==> config.mk <==
export PLATFORM = asap7
export DESIGN_NAME = uart_receiver
export DESIGN_NICKNAME = d
export VERILOG_FILES = /design/src/rtl/uart_receiver.sv
export SDC_FILE = /design/constraint.sdc
export NUM_CORES = 1
export LEC_CHECK = 0
export BUFFER_PORTS_ARGS = -buffer_cell BUFx2_ASAP7_75t_R
export CAP_MARGIN = 25
export CORE_MARGIN = 2
export CORE_UTILIZATION = 62
export CORNER = BC
export CTS_BUF_LIST = BUFx16f_ASAP7_75t_R
export DETAILED_ROUTE_END_ITERATION = 16
export PLACE_DENSITY_LB_ADDON = 0.12
export SLEW_MARGIN = 20
export SYNTH_ARGS = -nofsm -noshare
export SYNTH_HDL_FRONTEND = slang
export SYNTH_SLANG_ARGS = --single-unit
==> constraint.sdc <==
# times in ps, capacitances in fF
create_clock -name clk_rf -period 460 [get_ports clk_rf]
set_input_delay 23 -clock clk_rf [delete_from_list [all_inputs] [get_ports clk_rf]]
set_output_delay 23 -clock clk_rf [all_outputs]
set_load 2 [all_outputs]
==> src/rtl/uart_receiver.sv <==
// 8N1 UART receive stage, 16x oversampled, writing good bytes into the receive FIFO.
// Optional macro UART_RX_MAJORITY_VOTE_EN: 2-of-3 vote over counter 6/7/8 with the decision moved to counter 8.
module uart_receiver #(
  parameter int OVERSAMPLE = 16
) (
  input  logic       clk_rf,
  input  logic       rst_rf,
  input  logic       receiver_rx,
  input  logic       rf_full,
  output logic       rf_wr,
  output logic [7:0] rf_din,
  output logic       frame_err,
  output logic       overrun,
  output logic       busy
);

  localparam logic [3:0] CNT_LAST = 4'(OVERSAMPLE - 1);
`ifdef UART_RX_MAJORITY_VOTE_EN
  localparam logic [3:0] CNT_DEC  = 4'(OVERSAMPLE / 2);
`else
  localparam logic [3:0] CNT_DEC  = 4'(OVERSAMPLE / 2 - 1);
`endif

  typedef enum logic [2:0] {
    S_IDLE  = 3'd0,
    S_START = 3'd1,
    S_DATA  = 3'd2,
    S_STOP  = 3'd3,
    S_BRK   = 3'd4
  } state_t;

  state_t      state, state_nxt;
  logic        rx_p0, rx_s;
  logic [3:0]  counter;
  logic [2:0]  bit_counter;
  logic [7:0]  shreg;
  logic        dec, bit_val;
  logic        wr_set, ferr_set, ovr_set;

  // Stage p0 -> rx_s: two-flop synchronizer, idles high
  always_ff @(posedge clk_rf or posedge rst_rf) begin
    if (rst_rf) begin
      rx_p0 <= 1'b1;
      rx_s  <= 1'b1;
    end else begin
      rx_p0 <= receiver_rx;
      rx_s  <= rx_p0;
    end
  end

`ifdef UART_RX_MAJORITY_VOTE_EN
  logic v6, v7;

  function automatic logic maj3(input logic a, input logic b, input logic c);
    return (a & b) | (a & c) | (b & c);
  endfunction

  always_ff @(posedge clk_rf or posedge rst_rf) begin
    if (rst_rf) begin
      v6 <= 1'b1;
      v7 <= 1'b1;
    end else begin
      if (counter == 4'd6) v6 <= rx_s;
      if (counter == 4'd7) v7 <= rx_s;
    end
  end

  assign bit_val = maj3(v6, v7, rx_s);
`else
  assign bit_val = rx_s;
`endif

  assign dec  = (counter == CNT_DEC);
  assign busy = (state != S_IDLE);

  always_ff @(posedge clk_rf or posedge rst_rf) begin
    if (rst_rf) state <= S_IDLE;
    else        state <= state_nxt;
  end

  always_comb begin
    state_nxt = state;
    wr_set    = 1'b0;
    ferr_set  = 1'b0;
    ovr_set   = 1'b0;
    case (state)
      S_IDLE:  if (!rx_s) state_nxt = S_START;
      S_START: begin
        if (dec && bit_val)             state_nxt = S_IDLE;
        else if (counter == CNT_LAST)   state_nxt = S_DATA;
      end
      S_DATA:  if (counter == CNT_LAST && bit_counter == 3'd7) state_nxt = S_STOP;
      S_STOP: begin
        if (dec) begin
          if (bit_val) begin
            state_nxt = S_IDLE;
            if (rf_full) ovr_set = 1'b1;
            else         wr_set  = 1'b1;
          end else begin
            state_nxt = S_BRK;
            ferr_set  = 1'b1;
          end
        end
      end
      S_BRK:   if (rx_s) state_nxt = S_IDLE;
      default: state_nxt = S_IDLE;
    endcase
  end

  // Counter is held at 0 in IDLE and on the way back to it, so START always opens at 0
  always_ff @(posedge clk_rf or posedge rst_rf) begin
    if (rst_rf) begin
      counter     <= '0;
      bit_counter <= '0;
      shreg       <= '0;
      rf_din      <= '0;
      rf_wr       <= 1'b0;
      frame_err   <= 1'b0;
      overrun     <= 1'b0;
    end else begin
      counter <= (state == S_IDLE || state_nxt == S_IDLE) ? 4'd0 : counter + 4'd1;
      if (state == S_START)
        bit_counter <= '0;
      else if (state == S_DATA && counter == CNT_LAST)
        bit_counter <= bit_counter + 3'd1;
      if (state == S_DATA && dec)
        shreg <= {bit_val, shreg[7:1]};
      rf_wr     <= wr_set;
      frame_err <= ferr_set;
      overrun   <= ovr_set;
      if (wr_set) rf_din <= shreg;
    end
  end

endmodule

=== Word level (Yosys, flattened, before mapping) ===
Cells that the tools add are included.

* Logic and storage cells: 50
* Bits of input ports: 4
* Register bits after elaboration: 31
* Output and inout bits: 12

* Eq/ne operators: 7
* Add/subtract/negate cells: 2
* Muxes and demuxes: 22
* Reductions and logical operators: 9

{| class="wikitable"
|+ Operator list
! kind !! number
|-
| $mux W3 || 9
|-
| $pmux W3 S5 || 1
|-
| $mux W1 || 11
|-
| $eq A3 B2 Y1 const B || 2
|-
| $eq A3 B3 Y1 const B || 2
|-
| $logic_not A3 Y1 || 2
|-
| $add A4 B1 Y4 const B || 1
|-
| $eq A4 B3 Y1 const B || 1
|-
| $eq A4 B4 Y1 const B || 1
|-
| $logic_and A1 B1 Y1 || 4
|-
| $mux W4 || 1
|-
| $add A3 B1 Y3 const B || 1
|-
| $eq A3 B1 Y1 const B || 1
|-
| $reduce_bool A3 Y1 || 1
|-
| $reduce_bool A2 Y1 || 1
|-
| $logic_or A1 B1 Y1 || 1
|}

=== Longest topological paths before layout ===
Gate-level depths: netlist of the first run.

* Word-level depth: 7
* Depth in mapped cells: 7
* Depth with buffers taken out: 5

=== Worst setup path after synthesis of the first run ===
Ideal clock, no wire load.

* Path kind: reg2reg
* Start point: register counter[1]
* End point: register bit_counter[2]
* Slack: 257.7 ps
* Required time: 445.5 ps
* Data arrival time: 187.8 ps
* Path buffers: 0
* Setup time: 14.5 ps
* Stages on the path, launching flop included: 6
* Period minus slack after synthesis: 202.3 ps
* Cell sequence: DFFASRHQNx1 OR3x1 OR5x1 OR2x2 XOR2x2 AND2x4

* Cells in the longest elaborated chain, start to end: 3

{| class="wikitable"
|+ Ends and longest elaborated chain
! what !! line !! RTL
|-
| start: declaration || 34 || <nowiki>logic [3:0] counter;</nowiki>
|-
| start signal: assignment || 121 || <nowiki>counter <= (state == S_IDLE || state_nxt == S_IDLE) ? 4'd0 : counter + 4'd1;</nowiki>
|-
| $eq A4 B4 Y1 || 124 || <nowiki>else if (state == S_DATA && counter == CNT_LAST)</nowiki>
|-
| $logic_and A1 B1 Y1 || 124 ||
|-
| $reduce_bool A2 Y1 (no source line) || - ||
|-
| end signal: assignment || 125 || <nowiki>bit_counter <= bit_counter + 3'd1;</nowiki>
|-
| end: declaration || 35 || <nowiki>logic [2:0] bit_counter;</nowiki>
|}

Every way passes these cells.
A chain may end at the register's enable or synchronous reset.

=== Worst setup path after layout of the first run ===
* Start point: register counter[0]
* End point: register rf_din[3]

* Cells in the longest elaborated chain, start to end: 3

{| class="wikitable"
|+ Ends and longest elaborated chain
! what !! line !! RTL
|-
| $eq A4 B3 Y1 || 73 || <nowiki>assign dec = (counter == CNT_DEC);</nowiki>
|-
| $mux W1 || 94 || <nowiki>if (dec) begin</nowiki>
|-
| $mux W1 || 86 || <nowiki>case (state)</nowiki>
|-
| end signal: assignment || 131 || <nowiki>if (wr_set) rf_din <= shreg;</nowiki>
|-
| end: declaration || 11 || <nowiki>output logic [7:0] rf_din,</nowiki>
|}

Every way passes these cells.

==> results.tsv, run 1 <==
metric	value	unit
required	476	ps
whs_endpoint	rx_p0	
post-synth-top-count-cell	DFFASRHQNx1	
start_util	0.674	
grt_first_pass_wirelength	547	um
grt_max_degree	32	
route.detailed.drc	0	
relSlewSlack	0.407	
port_buffers	15	
yosys-top-cells-count	31 x DFFASRHQNx1, 19 x INVx1, 14 x NAND2x1	
slew_violations	0	
syn_to_final_growth	22.0	%
rr_worst_depth	5	
root_buffer	BUFx16f	
cts_tree	done	
ys_seq_area_frac	0.564	
power.share.switching	0.313	
yosys_warnings	1	
vias_per_cell	5.71	
synth.largest_area_cell	DFFASRHQNx1	
die_x	9.79	um
fin_cells	214	
status	complete, no violations	
insertion_delay	30	ps
critPathKind	register to register	
ant_nets	0	
cts_sinks	31	
final_util	0.822	
ios	16	
p_leak	12.1	nW
synth_flop_cell	DFFASRHQNx1	
power_density	17400	nW/um^2
holdCritPathClass	primary input to register	
firstDrtPassIters	2	
ff2ff_setup_slack	239	ps
antennaDiodeCount	0	
max-clock-path-buffers	2	
syn_area	20.8	um^2
core_area	30.9	um^2
clock_power_share	0.316	
holdPathStages	2	
cts_htree_levels	2	
die_y	9.79	um
r2r-start	counter[0]	
yosysTopAreaCellShare	0.564	
max_freq	4.53	GHz
finalHoldViolCount	0	
rsz0062_at_grt	false	
pwr-share-seq	0.401	
finalClockSkew	1.54	ps
dieArea	95.9	um^2
timing.rr.end	rf_din[3]	
avgSynthCellArea	0.163	um^2
finalCritPeriodShare	0.480	
wl_per_cell	1.51	um
dp_cells	207	
wl_m2	103	um
p_sw	0.138	mW
worst_pin_slew	190	ps
post_cts_resized	0	
synth.area.top_cells	DFFASRHQNx1 56%, NAND2x1 5.9%, OA21x2 5.9%	
cap_viol_max_count	0	
synth-seq-cells	31	
drive_gt1_frac	0.305	
synthArstFlopShare	1.00	
critPathCaptureType	register	
grtUsageTotal	0.0439	
drt-total-wl	323	um
route.m4.wl	30	um
min_period	221	ps
hp-start	receiver_rx	
dr_wl_m3	185	um
grt_pass1_vias	1186	
fin_nets	179	
ir_worst_vdd	11.1	mV
cts.reportedPaths.clkPinSlew	7	ps
dp.final_hpwl	239	um
routed-via-count	1222	
setup_viol	0	
synth_cell_type_count	28	
drt_iter0_markers	32	
pwr-share-comb	0.282	
rows	20	
worst_ep_arrival_time	236	ps
worstSetupStartpointType	register	
gp_congestion	0.514	
numCtsBuffers	5	
setup_tns	0	ps
power.internal	0.303	mW
syn_inst	128	
path_max_fanout	17	
crit_path_start	counter[0]	
overflow	0	
## logic make-up (layout without fill, tap and decap cells)
logic type      count (synthesis)  count (layout)  share of synthesized area
compound gates                 23              23                      0.119
xor+xnor                        3               3                     0.0231
buf+inv                        25              41                     0.0742
other cells                     1              31                    0.00210
flops                          31              31                      0.564
simple gates                   45              45                      0.217
## state kept, by name, summed over array words and instances (netlist names), 3 cells and up
signal,flops
rf_din,8
shreg,8
counter,4
bit_counter,3
state,3
## per-stage QoR
stage | setup slack [ps] | hold WS (ps) | cell area (um^2) | total power [mW]
after floorplan | 258 | 13.0 | 22.1 | 0.280
after global placement | 247 | 24.1 | 23.7 | 0.299
after detailed placement | 243 | 24.2 | 23.7 | 0.302
after CTS | 241 | 3.60 | 25.4 | 0.443
after global routing | 232 | 3.82 | 25.4 | 0.455
final | 239 | 4.64 | 25.4 | 0.441
## placed cells by master, fill, tap and decap left out, drive strengths merged, types with 2 or more instances in the layout
cell type	count
NAND2	14
AND2	9
XOR2	2
OR2	2
OA21	12
OA211	2
DFFASRHQN	31
BUF	21
TIEHI	31
AOI21	7
INV	20
AND5	2
OR3	5
AND3	8
## worst max-delay path by stage
stage | end | slack (ps) | cells past startpoint
global route | rf_din[3] | 232 | 5
finish | rf_din[3] | 239 | 5
floorplan | bit_counter[2] | 258 | 5
detailed placement | rf_din[4] | 243 | 4
global placement | rf_din[4] | 247 | 4
CTS | rf_din[4] | 241 | 4
## power groups by stage
| stage | logic [mW] | registers [mW] | clock network (mW) |
|---|---|---|---|
| 3_3_place_gp | 0.122 | 0.176 | 0 |
| 6_report | 0.125 | 0.177 | 0.140 |
| 5_1_grt | 0.131 | 0.180 | 0.145 |
| 4_1_cts | 0.126 | 0.177 | 0.140 |
| 3_5_place_dp | 0.124 | 0.178 | 0 |
| 2_1_floorplan | 0.110 | 0.171 | 0 |
## layout make-up
class                   instances  area (um^2)
clock buffers                   5         1.60
clock inverters                 1       0.0437
fillers                       133         5.51
inverters                      19        0.831
multi-input cells              71         7.48
flip-flops and latches         31         11.8
well taps                      40         1.17
tie cells                      31         1.36
repair buffers                 16         1.17
## critical path, stage by stage (launching register included)
cell and delay [ps]:
DFFASRHQNx1 59, NOR3x2 26, AND5x2 31, AND3x1 47, NAND2x1 21, OA21x2 18
## metal layers
layer  global-route usage  part of all wire
M7                      0                 0
M3                 0.0951              0.57
M5                 0.0110            0.0093
M6                      0                 0
M4                 0.0233             0.093
M2                 0.0840              0.32
## timing repair
action                                 CTS  global route
endpoints found under the hold margin    1             0
setup buffers                            0             0
hold buffers                             1             0
No activity file was read; power rests on OpenSTA's default activity.
==> inputs of run 2 (changes only) <==
--- a/config.mk
+++ b/config.mk
@@ -8,7 +8,7 @@
 export BUFFER_PORTS_ARGS = -buffer_cell BUFx2_ASAP7_75t_R
 export CAP_MARGIN = 25
 export CORE_MARGIN = 2
-export CORE_UTILIZATION = 62
+export CORE_UTILIZATION = 58
 export CORNER = BC
 export CTS_BUF_LIST = BUFx16f_ASAP7_75t_R
 export DETAILED_ROUTE_END_ITERATION = 16
==> constraint.sdc (replaced) <==
# times in ps, capacitances in fF
create_clock -name clk_rf -period 211 [get_ports clk_rf]
set_input_delay 10.55 -clock clk_rf [delete_from_list [all_inputs] [get_ports clk_rf]]
set_output_delay 10.55 -clock clk_rf [all_outputs]
set_load 2 [all_outputs]
==> run 2 against run 1 <==
Compared with the run above:
- flip-flop and latch count unchanged
- sequential power increased by 110%
- via count increased by 3.0%
- clock power increased by 120%
- power increased by 120%
- clock skew increased by 0.37 ps
- maximum frequency increased by 8.2%
- register-to-register slack got worse by 230 ps
- non-clock buffer count increased by 10
- critical path depth increased by 1
- largest cell class unchanged
==> results.tsv, run 2 (same netlist as run 1, synthesis figures left out) <==
metric	value	unit
start_util	0.624	
drt-total-wl	319	um
cts_sinks	31	
rr_worst_depth	6	
finalClockSkew	1.91	ps
ff2ff_setup_slack	7	ps
drt_iter0_markers	38	
critPathKind	register to register	
path_max_fanout	17	
cap_viol_max_count	0	
slew_violations	0	
worstSetupStartpointType	register	
gp_congestion	0.511	
worst_ep_arrival_time	220	ps
dieArea	99.8	um^2
fin_total_pwr	0.987	mW
finalHoldViolCount	0	
ios	16	
min_period	204	ps
rsz0062_at_grt	false	
p_leak	13.0	nW
power_density	37300	nW/um^2
slowest_delay	51	ps
root_buffer	BUFx16f	
worst_pin_slew	55.5	ps
insertion_delay	31	ps
finalCritPeriodShare	0.966	
crit_chain	BUFx3 > NOR3x2 > AND5x2 > AND3x1 > BUFx3 > OA21x2	
r2r-start	counter[1]	
numCtsBuffers	5	
fin_area	26.4	um^2
firstDrtPassIters	3	
required	227	ps
cts_tree	done	
ant_nets	0	
relSlewSlack	0.826	
routed-via-count	1259	
die_x	9.99	um
port_buffers	15	
grt_max_degree	32	
vias_per_cell	5.52	
fin_nets	189	
grt_first_pass_wirelength	558	um
cts_htree_levels	2	
setup_tns	0	ps
ir_worst_vdd	26.3	mV
critPathCaptureType	register	
max_freq	4.91	GHz
syn_to_final_growth	27.0	%
drive_gt1_frac	0.344	
rows	21	
route.detailed.drc	0	
core_area	33.4	um^2
max-clock-path-buffers	2	
setup_viol	0	
grt_pass1_vias	1237	
place_area	24.4	um^2
hp-start	receiver_rx	
grtUsageTotal	0.0430	
top_regs	rf_din (8), shreg (8), counter (4)	
die_y	9.99	um
cts_post_setup_buffers_inserted	0	
antennaDiodeCount	0	
wl_per_cell	1.40	um
dp.final_hpwl	246	um
status	complete, no violations	
final_cell_mix	31 x DFFASRHQNx1, 31 x TIEHIx1, 21 x INVx1	
whs_endpoint	rx_p0	
cp_slowest_cell	DFFASRHQNx1	
overflow	0	
holdCritPathClass	primary input to register	
timing.rr.end	rf_din[4]	
crit_top_cell	BUFx3	
holdPathStages	3	
cts.reportedPaths.clkPinSlew	7	ps
## run 2: per-stage QoR
step	std cells	setup slack, ps	hold WS [ps]	utilization
2_1_floorplan	158	8.66	0.578	-
3_3_place_gp	216	14.9	11.7	0.731
3_5_place_dp	216	11.6	11.7	0.731
4_1_cts	228	9.86	2.68	0.792
5_1_grt	228	2.15	2.47	0.792
6_report	228	7.16	2.99	0.792
## run 2: metal layers
layer  vias to the layer above  GRT usage  wire (um)
M7                           -          0          0
M6                           0          0          0
M5                           0     0.0112          5
M4                          11     0.0216         33
M3                          68     0.0827        161
M2                         689     0.0944        118
M1                         491          -          -
## run 2: cell type report
type,instances,area [um^2]
sequential,31,11.8
multi-input combinational,71,7.48
fill,167,6.93
timing repair buffer,26,2.06
clock buffer,5,1.60
tie,31,1.36
tap,42,1.22
inverter,19,0.831
clock inverter,3,0.146
## run 2: worst max path at each step
stage | cells past startpoint | start | endpoint
2_1_floorplan | 5 | counter[1] | bit_counter[2]
3_3_place_gp | 6 | counter[1] | rf_din[2]
3_5_place_dp | 6 | counter[1] | rf_din[2]
4_1_cts | 6 | counter[1] | rf_din[6]
5_1_grt | 6 | counter[1] | rf_din[1]
6_report | 6 | counter[1] | rf_din[4]
## run 2: worst max-delay path: cells and delay by family (launching register included)
kind	cells	cell delay, ps
AND/OR/NAND/NOR	3	65
flip-flops	1	51
AO/OA/AOI/OAI	1	22
buffers and inverters	2	48
## run 2: power breakdown
part / switching, mW / internal [mW]
logic: 0.140 / 0.163
clock network: 0.0931 / 0.218
registers: 0.0762 / 0.297
total: 0.309 / 0.678
## run 2: timing repair
| action | in CTS | in global routing |
|---|---|---|
| hold endpoints to repair | 4 | 0 |
| gates resized for setup | 0 | 0 |
| hold buffers | 4 | 0 |
| setup endpoints to repair | 0 | 0 |
